==> src/rtl/rr_arb_mux.sv <==
// rr_arb_mux: N-channel round-robin/fixed-priority arbitrated mux with a registered valid/ready output stage.
module rr_arb_mux #(
   parameter int LENGTH        = 32,
   parameter int CHANNELS      = 4,
   parameter int PRIORITY_MODE = 0,
   parameter int SEL_W         = $clog2(CHANNELS)
) (
   input  logic                         clk,
   input  logic                         rst_n,
   input  logic [CHANNELS*LENGTH-1:0]   in_data,
   input  logic [CHANNELS-1:0]          in_valid,
   output logic [CHANNELS-1:0]          in_ready,
   output logic [LENGTH-1:0]            out_data,
   output logic [SEL_W-1:0]             out_sel,
   output logic                         out_valid,
   input  logic                         out_ready,
   input  logic                         flush
);
   logic [SEL_W-1:0]  g, idx, ptr_q, ptr_d, sel_q, sel_d;
   logic [LENGTH-1:0] g_data, data_q, data_d;
   logic              valid_q, valid_d, load, accept;
   int                base;
   always_comb begin
      base = PRIORITY_MODE != 0 ? 0 : int'(ptr_q);
      g    = '0;
      idx  = '0;
      for (int k = CHANNELS - 1; k >= 0; k--) begin
         idx = SEL_W'((base + k) % CHANNELS);
         if (in_valid[idx]) g = idx;
      end
   end
   always_comb begin
      g_data = '0;
      for (int i = 0; i < CHANNELS; i++)
         if (g == SEL_W'(i)) g_data = in_data[i*LENGTH +: LENGTH];
   end
   always_comb begin
      load    = !flush && (!valid_q || out_ready);
      accept  = rst_n && load && |in_valid;
      valid_d = flush ? 1'b0 : accept ? 1'b1 : out_ready ? 1'b0 : valid_q;
      data_d  = accept ? g_data : data_q;
      sel_d   = accept ? g : sel_q;
      ptr_d   = !accept ? ptr_q : (g == SEL_W'(CHANNELS - 1)) ? '0 : g + 1'b1;
   end
   always_ff @(posedge clk or negedge rst_n) begin
      if (!rst_n) begin
         valid_q <= 1'b0;
         data_q  <= '0;
         sel_q   <= '0;
         ptr_q   <= '0;
      end else begin
         valid_q <= valid_d;
         data_q  <= data_d;
         sel_q   <= sel_d;
         ptr_q   <= ptr_d;
      end
   end
   assign in_ready  = accept ? CHANNELS'(1) << g : '0;
   assign out_data  = data_q;
   assign out_sel   = sel_q;
   assign out_valid = valid_q;
endmodule

==> config.mk <==
export PLATFORM = ihp-sg13g2
export DESIGN_NAME = rr_arb_mux
export DESIGN_NICKNAME = d
export VERILOG_FILES = /design/src/rtl/rr_arb_mux.sv
export SDC_FILE = /design/constraint.sdc
export NUM_CORES = 1
export LEC_CHECK = 0
export ABC_AREA = 1
export BUFFER_PORTS_ARGS = -buffer_cell sg13g2_buf_2
export CAP_MARGIN = 20
export CORE_MARGIN = 20
export CORE_UTILIZATION = 45
export CTS_BUF_LIST = sg13g2_buf_16
export CTS_CLUSTER_DIAMETER = 50
export DETAILED_ROUTE_END_ITERATION = 8
export PLACE_DENSITY_LB_ADDON = 0.15
export SKIP_CTS_REPAIR_TIMING = 1
export SLEW_MARGIN = 20
export SYNTH_ARGS = -nofsm -noshare
export SYNTH_HDL_FRONTEND = slang
export SYNTH_SLANG_ARGS = --single-unit
==> constraint.sdc <==
create_clock -name clk -period 1.5 [get_ports clk]
set_input_delay 0.15 -clock clk [delete_from_list [all_inputs] [get_ports clk]]
set_output_delay 0.15 -clock clk [all_outputs]
set_load 0.01 [all_outputs]
**Word level (Yosys, flattened, before mapping)**

Cells that the tools add are included.

- Register bits after elaboration: 37
- Bits in latches: 0
- RAM bits: 0
- Bits in read-only memories: 0
- Input bits: 136
- Output and inout port bits: 39
- Word-level logic and storage cells: 46
- Memories: 0

- $add $sub $neg: 4
- Multiply operators: 0
- Div/mod/pow operators: 0
- Magnitude comparators: 4
- Equal/unequal tests: 3
- Shift operators: 1
- Multiplexer cells: 21
- Bitwise logic cells: 0
- Reduce and logical (&&, ||, !) cells: 9

Operators with widths:

| cell | count |
|---|---|
| two-way mux 32 bit | 4 |
| less-than comparator 2 x 3 -> 1 bit (second input constant) | 4 |
| two-way mux 2 bit | 5 |
| binary-select mux 1 bit (select 2 bit) | 4 |
| two-way mux 1 bit | 7 |
| adder 2 x 1 -> 2 bit (second input constant) | 2 |
| adder 2 bit (second input constant) | 2 |
| equality test 2 bit (second input constant) | 2 |
| two-way mux 4 bit | 1 |
| OR reduction 4 bit | 1 |
| << shifter 1 x 2 -> 4 bit (first input constant) | 1 |
| logical AND 1 bit | 3 |
| nonzero test 3 bit | 1 |
| equality test 2 x 1 -> 1 bit (second input constant) | 1 |
| zero test 1 bit | 2 |
| zero test 2 bit | 1 |
| logical OR 1 bit | 1 |

**Longest topological paths before layout**

Gate-level depths: netlist (run 1).

- Depth after elaboration: 12
- Depth in mapped cells: 17

**Least setup slack after synthesis (run 1)**

OpenSTA, ideal clock, no wires.

- Path type: reg-to-output
- From: register ptr_q[0]
- To: output in_ready[0]
- Arrival: 1.222 ns
- Slack: 0.128 ns
- Stages on the path, launching flop included: 17
- Buffers on the path: 4
- Path through: dfrbpq_1 -> buf_8 -> inv_4 -> nand2_1 -> nand2_1 -> nand2_1 -> inv_1 -> nor2_1 -> nand2_1 -> nand2_1 -> nand2_1 -> buf_4 -> buf_2 -> buf_2 -> nor2_1 -> inv_1 -> nor2_1

- Cells in the longest elaborated chain, start to end: 9
- Elaborated cells between the ends (all ways): 17

RTL lines:

| item | RTL line | text |
|---|---|---|
| start, declared | 19 | `logic [SEL_W-1:0] g, idx, ptr_q, ptr_d, sel_q, sel_d;` |
| start signal, assigned | 55 | `ptr_q <= ptr_d;` |
| adder 2 bit | 28 | `idx = SEL_W'((base + k) % CHANNELS);` |
| binary-select mux 1 bit (select 2 bit) | 29 | `if (in_valid[idx]) g = idx;` |
| two-way mux 1 bit (implied by the code) | 29 |  |
| two-way mux 2 bit (3 in a row) | 29 |  |
| two-way mux 2 bit (*) | 29 |  |
| << shifter 1 x 2 -> 4 bit (*) | 58 | `assign in_ready = accept ? CHANNELS'(1) << g : '0;` |
| two-way mux 4 bit (*) | 58 |  |
| end, declared | 12 | `output logic [CHANNELS-1:0] in_ready,` |

Mark *: on every way between the ends. The rest lies on a longest branch, timed or not. The select of a mux whose other input is x is not followed.

**Final worst setup path (run 1)**

- From: register ptr_q[0]
- To: output in_ready[2]

The elaborated chain is that of the path after synthesis.

==> qor.csv, run 1 <==
metric,value,unit
CTS buffer count,9,
clock skew,0.003059,ns
first-pass GRT wire length,23240,um
GR Util Metal3,14.50,%
vias in the first global route,3479,
critical-path cell list,buf_1 -> xnor2_1 -> nor2_1 -> nor2_2 -> nand2_1 -> nand2_1 -> nand2_1 -> nand2_2 -> nor2_2 -> buf_2 -> nand2_2 -> inv_2 -> buf_8,
slew of the pin with the lowest slew margin,0.2680,ns
Critical Path Source,ptr_q[0]$_DFFE_PN0P_,
CTS tree,built,
share of layout cells above drive strength 1,43.73,%
"Arr. time, crit path",1.40,ns
First-pass DRT Iterations,4,
area share of the largest cell type after synthesis,36.14,%
fin crit share,103.4,%
DRC Markers,0,
final setup vio count,21,
layout net count,805,
instance area at placement,6887,um^2
most frequent cells in the layout,"buf_2, nand3_1, nor2_1",
CP required,1.35,ns
outcome,finished with violations,
unrepaired setup endpoints after global routing,true,
Synth area leader,dfrbpq_1,
Mapped Area,5015,um^2
worst hold path class,input pin to flip-flop,
CP peak stage delay,0.23,ns
initial antenna violation count,0,
Antenna Nets Post-Route,0,
routed vias,3597,
Mapped Nets,560,
Ys Warns,1,
slowest CP cell,dfrbpq_2,
Metal2 Resource Use GR,26.18,%
GRT overflow,0,
gr usage total,9.809,%
drt total wl,16380,um
Core Footprint,10730,um^2
Root Driver,buf_16,
grt Metal4 use,0,%
Crit. End Element,output pin,
worst r2r src,ptr_q[0]$_DFFE_PN0P_,
clock sink count,37,
"most common cell after layout, fill and taps aside",buf_2,
fin crit period,1.551,ns
gpl congestion,0.5972,
kind of critical path,flip-flop to output pin,
max-fanout violation count,0,
DR WL/cell,24.45,um
final design utilization,76.39,%
syn avg cell area,11.83,um^2
# IOs,175,
failing checks,negative setup slack,
design area,8196,um^2
Worst Min Path Start,flush,
CTS H-tree depth,3,
Most Crowded Layer GR,Metal2,
Worst-Skew Late Latency,0.16,ns
Die Width,145.6,um
setup ws final,-0.05086,ns
final hold vios,0,
CP dominant cell by count,nand2_1,
clock slew at reported path FFs,0.02,ns
largest net degree at the start of global routing,9,
"Distinct cells, synth",22,
First DRT Iteration DRCs,170,
HPWL Detailed,13060,um
sequential area share after synthesis,36.14,%
Initial Utilization,46.74,%
diode count,0,
startpoint class of the critical path,flip-flop,
ranking of synthesized cells by area,"dfrbpq_1, nand3_1, nand2_1",
row count,27,
clk buf depth,2,
crit-path max FO,8,
Achievable Freq,0.6448,GHz
Die Ht,145.6,um
Max-cap violations,0,
Final Slew Violations,0,
I/O Buffers,174,
Tapcells,0,
Rel. slew slack,89.31,%
hold slack,0.1551,ns
Synth Register Bits,37,
drt via density,5.369,
DIE AREA,21190,um^2
synthesis-to-finish area growth,63.42,%
cells after synthesis,424,
==> critical path, delay by kind of cell, from the launching register on <==
| family | cells | cell delay (ns) |
|---|---|---|
| and+or+nand+nor | 8 | 0.59 |
| buffers and inverters | 4 | 0.31 |
| DFF | 1 | 0.23 |
| xor gates and xnor gates | 1 | 0.09 |
==> cell families (layout without fill, tap and decap cells) <==
| group | after synthesis | in the layout | share of synthesized area [%] |
|---|---|---|---|
| simple gates | 307 | 307 | 50.54 |
| buf+inv | 55 | 301 | 8.466 |
| flops | 37 | 37 | 36.14 |
| compound gates | 23 | 23 | 4.269 |
| xor+xnor | 2 | 2 | 0.5789 |
==> synthesized netlist by cell type <==
library cell and number:
nand3_1 88, nand2_1 78, nor2_1 67, dfrbpq_1 37, nor2b_1 37, inv_1 25, nor3_1 23, a21oi_1 18
buf_1 18, nand2b_1 7, buf_2 6, o21ai_1 4, buf_8 3, nor2_2 3, nand2_2 2, nor4_1 2
a21oi_2 1, buf_4 1, inv_2 1, inv_4 1, xnor2_1 1, xor2_1 1
==> layout make-up <==
type	instances	area [um^2]
Inverter	27	157.9
Timing Repair Buffer	262	2731
Clock buffer	9	408.2
Multi-Input combinational cell	332	3068
Clock inverter	3	16.33
Sequential cell	37	1814
Fill cell	499	2533
==> path summary, 6_finish.rpt <==
kind / to / slack, ns / cells past startpoint
worst max-delay path: in_ready[2] / -0.05 / 13
worst min-delay path: out_valid$_DFFE_PN0P_ / 0.16 / 2
worst max register to register: out_data[18]$_DFFE_PN0P_ / -0.04 / 15
worst min register to register: out_sel[0]$_DFFE_PN0P_ / 0.29 / 2
max in group asynchronous: out_data[21]$_DFFE_PN0P_ / 0.52 / 5
min in group asynchronous: out_data[30]$_DFFE_PN0P_ / 0.37 / 2
==> layer usage <==
layer   wire length [um]  share of wire (%)
Metal5                 0                  0
Metal4               420                2.6
Metal3              6599                 40
Metal2              9363                 57
==> metrics by stage <==
step / setup slack [ns] / TNS (ns) / instances
finish: -0.05086 / -0.4614 / 670
global route: -0.1713 / -4.151 / 670
CTS: -0.2816 / -4.124 / 648
detailed placement: -0.1387 / -3.001 / 636
global placement: -0.04308 / -0.3203 / 636
floorplan: 0.1283 / 0 / 424
==> sequential cells by signal (all words and copies together), names as in the netlist <==
signal     count
out_data      32
out_sel        2
out_valid      1
ptr_q          2
Power of run 1 is left out: the tool's default activity adds up to more than one toggle a clock period on the data nets, which glitch-free logic cannot reach.
==> inputs of run 2 (changes only) <==
--- a/config.mk
+++ b/config.mk
@@ -13,8 +13,9 @@
 export CTS_BUF_LIST = sg13g2_buf_16
 export CTS_CLUSTER_DIAMETER = 50
 export DETAILED_ROUTE_END_ITERATION = 8
-export PLACE_DENSITY_LB_ADDON = 0.15
+export PLACE_DENSITY = 0.89
 export SKIP_CTS_REPAIR_TIMING = 1
+export SKIP_LAST_GASP = 1
 export SLEW_MARGIN = 20
 export SYNTH_ARGS = -nofsm -noshare
 export SYNTH_HDL_FRONTEND = slang
==> run 2 against run 1 <==
Compared with the run above: the run still ends with negative setup slack unresolved; non-clock buffer count down 5; critical path depth down 2; cell area down 4.3%; worst setup slack worse by 0.035 ns; via count up 0.95%; utilization down 3.3 points; critical path type unchanged; critical endpoint is now in_ready[1]; routed wire length up 1.7%; final cell count down 0.75%; sequential share of layout area up 0.99 points; fmax down 2.2%.
==> qor.csv, run 2 (synthesis results as in run 1) <==
metric,value,unit,change
Worst-Skew Late Latency,0.16,ns,about the same
DIE AREA,21190,um^2,unchanged
"non-filler cells, final",665,,was 670
max reg flops,32,,unchanged
fin crit period,1.586,ns,was 1.551 ns
max-fanout violation count,0,,unchanged
CP required,1.35,ns,about the same
Rel. slew slack,90.39,%,was 89.31%
Initial Utilization,46.74,%,unchanged
final hold vios,0,,unchanged
CTS tree,built,,unchanged
Die Width,145.6,um,unchanged
kind of critical path,flip-flop to output pin,,unchanged
CP peak stage delay,0.25,ns,was 0.23 ns
first-pass GRT wire length,24130,um,was 23240 um
Final Slew Violations,0,,unchanged
row count,27,,unchanged
GRT overflow,0,,unchanged
most frequent cells in the layout,"buf_2, nand3_1, nor2_1",,unchanged
layout net count,800,,was 805
First DRT Iteration DRCs,219,,was 170
Crit. End Element,output pin,,unchanged
clock sink count,37,,unchanged
fin crit share,105.8,%,was 103.4%
# IOs,175,,unchanged
gr usage total,10.12,%,was 9.809%
gpl congestion,0.6164,,was 0.5972
diode count,0,,unchanged
top cell family by delay on the critical path,simple AND/OR/NAND/NOR gates,,unchanged
crit-path max FO,8,,unchanged
DRC Markers,0,,unchanged
Place WS,-0.1546,ns,was -0.1387 ns
outcome,finished with violations,,unchanged
drt total wl,16660,um,was 16380 um
WP buf/inv,4,,unchanged
Antenna Nets Post-Route,0,,unchanged
"Arr. time, crit path",1.44,ns,was 1.40 ns
vias in the first global route,3533,,was 3479
WL Metal3,6689,um,was 6599 um
synthesis-to-finish area growth,56.44,%,was 63.42%
Core Footprint,10730,um^2,unchanged
I/O Buffers,174,,unchanged
final setup vio count,32,,was 21
largest net degree at the start of global routing,9,,unchanged
critical-path cell list,inv_4 -> nand2_1 -> nand2_1 -> nor2_2 -> buf_1 -> nor2_1 -> a21oi_2 -> buf_4 -> nand2_2 -> nor2_2 -> buf_2,,was buf_1 -> xnor2_1 -> nor2_1 -> nor2_2 -> nand2_1 -> nand2_1 -> nand2_1 -> nand2_2 -> nor2_2 -> buf_2 -> nand2_2 -> inv_2 -> buf_8
initial antenna violation count,0,,unchanged
unrepaired setup endpoints after global routing,true,,unchanged
clk buf depth,2,,unchanged
failing checks,negative setup slack,,unchanged
HPWL Detailed,13750,um,was 13060 um
CTS buffer count,9,,unchanged
worst hold path class,input pin to flip-flop,,unchanged
Root Driver,buf_16,,unchanged
First-pass DRT Iterations,4,,unchanged
Final TNS setup,-1.129,ns,was -0.4614 ns
"most common cell after layout, fill and taps aside",buf_2,,unchanged
final design utilization,73.13,%,was 76.39%
CTS H-tree depth,3,,unchanged
share of layout cells above drive strength 1,39.40,%,was 43.73%
Tapcells,0,,unchanged
drt via density,5.460,,was 5.369
slowest CP cell,dfrbpq_2,,unchanged
clock slew at reported path FFs,0.02,ns,about the same
Die Ht,145.6,um,unchanged
Routed Metal4 length,733,um,was 420 um
dpl cells,640,,was 636
routed vias,3631,,was 3597
slew of the pin with the lowest slew margin,0.2411,ns,was 0.2680 ns
wl on Metal2,9241,um,was 9363 um
Achievable Freq,0.6304,GHz,was 0.6448 GHz
clock skew,0.003667,ns,was 0.003059 ns
DR WL/cell,25.06,um,was 24.45 um
fillers,535,,was 499
Max-cap violations,0,,unchanged
setup ws final,-0.08625,ns,was -0.05086 ns
startpoint class of the critical path,flip-flop,,unchanged
run 2: changes by cell type in the layout (fill, tap and decap cells not counted), moves of 4 or more:
cell	delta
nor3_1	+8
nor3_2	-8
nand2_1	+6
nand2_2	-6
buf_16	-5
a21oi_1	+4
a21oi_2	-4
nor2_1	+4
nor2_2	-4
run 2: path summary, 6_finish.rpt:
kind,start,end,slack [ns],cells after the start
setup / recovery,ptr_q[0]$_DFFE_PN0P_,in_ready[1],-0.09,11
hold / removal,flush,out_valid$_DFFE_PN0P_,0.16,2
setup reg to reg,ptr_q[0]$_DFFE_PN0P_,out_data[1]$_DFFE_PN0P_,-0.08,13
hold reg to reg,out_sel[0]$_DFFE_PN0P_,out_sel[0]$_DFFE_PN0P_,0.29,2
max in group asynchronous,rst_n,out_data[21]$_DFFE_PN0P_,0.53,4
min in group asynchronous,rst_n,out_data[24]$_DFFE_PN0P_,0.21,1
run 2: routing by layer:
layer | global-route usage [%] | part of all wire (%) | vias up
Metal5 | 0 | 0 | -
Metal4 | 0.02164 | 4.4 | 0
Metal3 | 14.86 | 40 | 137
Metal2 | 27.14 | 55 | 1612
Metal1 | - | - | 1882
run 2: worst register-to-register path, stage by stage (launching register included):
cell	delay, ns
dfrbpq_2	0.25
inv_4	0.06
nand2_1	0.05
nand2_1	0.10
nor2_2	0.09
buf_1	0.08
nor2_1	0.04
a21oi_2	0.16
buf_4	0.18
buf_1	0.16
nand3_1	0.11
nand2_1	0.07
nor3_2	0.05
nor2_1	0.07
run 2: cell type report:
cell class / instances / area, um^2 / area share [%]
multi-input cells: 332 / 2945 / 37.53
clock buffers: 9 / 408.2 / 5.204
flip-flops and latches: 37 / 1814 / 23.13
clock inverters: 3 / 16.33 / 0.2081
repair buffers: 257 / 2500 / 31.87
inverters: 27 / 161.5 / 2.058
run 2: stage by stage:
step | area (um^2) | hold slack, ns
floorplan | 5015 | 0.2308
finish | 7845 | 0.1615
global placement | 6947 | 0.2793
global route | 7845 | 0.1508
detailed placement | 6947 | 0.2813
CTS | 7372 | 0.1376
Power of run 2 is left out for the same reason.
==> inputs of run 3 (changes only) <==
--- a/config.mk
+++ b/config.mk
@@ -10,12 +10,11 @@
 export CAP_MARGIN = 20
 export CORE_MARGIN = 20
 export CORE_UTILIZATION = 45
-export CTS_BUF_LIST = sg13g2_buf_16
+export CTS_BUF_LIST = sg13g2_buf_4 sg13g2_buf_8 sg13g2_buf_16
 export CTS_CLUSTER_DIAMETER = 50
 export DETAILED_ROUTE_END_ITERATION = 8
 export PLACE_DENSITY = 0.89
 export SKIP_CTS_REPAIR_TIMING = 1
-export SKIP_LAST_GASP = 1
 export SLEW_MARGIN = 20
 export SYNTH_ARGS = -nofsm -noshare
 export SYNTH_HDL_FRONTEND = slang
==> run 3 against run 2 <==
Compared with the run above: the flow still finishes with violations (negative setup slack); cell area fell by 2.0%; sequential share of layout area increased by 0.47 points; via count is 0.44% higher; fmax fell by 1.8%; non-clock buffer count is 8 higher; sequential cell count stayed put; clock-buffer cell count unchanged; worst setup slack lost 0.028 ns; final cell count rose by 1.2%.
==> qor.csv, run 3 (synthesis results as in run 1) <==
metric,value,unit,change
Core Footprint,10730,um^2,unchanged
Rel. slew slack,90.46,%,was 90.39%
Worst-Skew Late Latency,0.22,ns,was 0.16 ns
Die Width,145.6,um,unchanged
"non-filler cells, final",673,,was 665
gr usage total,10.07,%,was 10.12%
share of layout cells above drive strength 1,40.71,%,was 39.40%
Place WS,-0.1546,ns,unchanged
flop-to-flop setup slack,-0.09,ns,was -0.08 ns
gpl congestion,0.6164,,unchanged
Max-cap violations,0,,unchanged
Tapcells,0,,unchanged
Final Slew Violations,0,,unchanged
largest net degree at the start of global routing,9,,unchanged
# IOs,175,,unchanged
DIE AREA,21190,um^2,unchanged
routed vias,3647,,was 3631
Hold EP,out_valid$_DFFE_PN0P_,,unchanged
diode count,0,,unchanged
CTS H-tree depth,3,,unchanged
First DRT Iteration DRCs,290,,was 219
instance area at placement,6947,um^2,unchanged
Initial Utilization,46.74,%,unchanged
outcome,finished with violations,,unchanged
final setup vio count,35,,was 32
drt total wl,16900,um,was 16660 um
max-fanout violation count,0,,unchanged
initial antenna violation count,0,,unchanged
worst r2r src,ptr_q[0]$_DFFE_PN0P_,,unchanged
final design utilization,71.67,%,was 73.13%
kind of critical path,flip-flop to output pin,,unchanged
setup ws final,-0.1145,ns,was -0.08625 ns
Worst R2R End,out_data[23]$_DFFE_PN0P_,,was out_data[1]$_DFFE_PN0P_
synthesis-to-finish area growth,53.33,%,was 56.44%
clock slew at reported path FFs,0.05,ns,was 0.02 ns
layout net count,808,,was 800
"most common cell after layout, fill and taps aside",buf_2,,unchanged
clk buf depth,2,,unchanged
Antenna Nets Post-Route,0,,unchanged
fin crit share,107.6,%,was 105.8%
First-pass DRT Iterations,5,,was 4
row count,27,,unchanged
worst hold path class,input pin to flip-flop,,unchanged
Die Ht,145.6,um,unchanged
Achievable Freq,0.6194,GHz,was 0.6304 GHz
GRT overflow,0,,unchanged
DR WL/cell,25.10,um,was 25.06 um
slew of the pin with the lowest slew margin,0.2392,ns,was 0.2411 ns
unrepaired setup endpoints after global routing,true,,unchanged
Root Driver,buf_4,,was buf_16
fin crit period,1.615,ns,was 1.586 ns
dpl cells,640,,unchanged
"Arr. time, crit path",1.46,ns,was 1.44 ns
vias in the first global route,3533,,unchanged
HPWL Detailed,13750,um,unchanged
Reg2Reg Depth,16,,was 13
CTS tree,built,,unchanged
startpoint class of the critical path,flip-flop,,unchanged
drt via density,5.419,,was 5.460
clock sink count,37,,unchanged
first-pass GRT wire length,24050,um,was 24130 um
crit-path max FO,8,,unchanged
max reg flops,32,,unchanged
Worst Min Path Start,flush,,unchanged
CP required,1.35,ns,about the same
I/O Buffers,174,,unchanged
final hold vios,0,,unchanged
most frequent cells in the layout,"buf_2, nand3_1, nor2_1",,unchanged
DRC Markers,0,,unchanged
design area,7689,um^2,was 7845 um^2
clock skew,0.006894,ns,was 0.003667 ns
Crit. End Element,output pin,,unchanged
Min-Delay Path Depth,2,,unchanged
CTS buffer count,9,,unchanged
failing checks,negative setup slack,,unchanged
run 3: cell type report:
class	instances	area, um^2
clock buffers	9	130.6
clock inverters	3	16.33
fillers	541	3039
inverters	27	161.5
multi-input cells	332	2981
flip-flops and latches	37	1814
repair buffers	265	2586
run 3: worst max path at each step:
stage / startpoint / endpoint / slack, ns / cells after the start
4_1_cts: ptr_q[0]$_DFFE_PN0P_ / in_ready[1] / -0.34 / 13
2_1_floorplan: ptr_q[0]$_DFFE_PN0P_ / in_ready[0] / 0.13 / 16
3_3_place_gp: ptr_q[0]$_DFFE_PN0P_ / in_ready[1] / -0.03 / 10
3_5_place_dp: ptr_q[0]$_DFFE_PN0P_ / out_data[6]$_DFFE_PN0P_ / -0.15 / 15
6_report: ptr_q[0]$_DFFE_PN0P_ / in_ready[2] / -0.11 / 11
5_1_grt: ptr_q[0]$_DFFE_PN0P_ / in_ready[1] / -0.23 / 13
run 3: worst max-delay path, cell delays in order (launching register included):
cell,delay (ns)
dfrbpq_2,0.26
xor2_1,0.18
nor2_2,0.07
nor2_2,0.06
nand3_1,0.11
nand2_1,0.06
nand2_2,0.11
nor2_2,0.12
buf_8,0.11
nand2_2,0.04
inv_2,0.04
buf_8,0.07
run 3: per-stage QoR:
step | TNS (ns) | hold slack, ns
after floorplan | 0 | 0.2308
after global placement | -0.2929 | 0.2793
after detailed placement | -3.067 | 0.2813
after CTS | -4.846 | 0.07945
after global routing | -5.745 | 0.07914
final | -1.940 | 0.1008
run 3: metal layers:
layer | part of all wire [%] | global-route usage (%) | wire [um] | up-vias
Metal1 | - | - | - | 1905
Metal2 | 55 | 27.03 | 9307 | 1588
Metal3 | 40 | 14.74 | 6744 | 150
Metal4 | 4.9 | 0.02164 | 821 | 4
Metal5 | 0.14 | 0 | 23 | -
Power of run 3 is left out for the same reason.
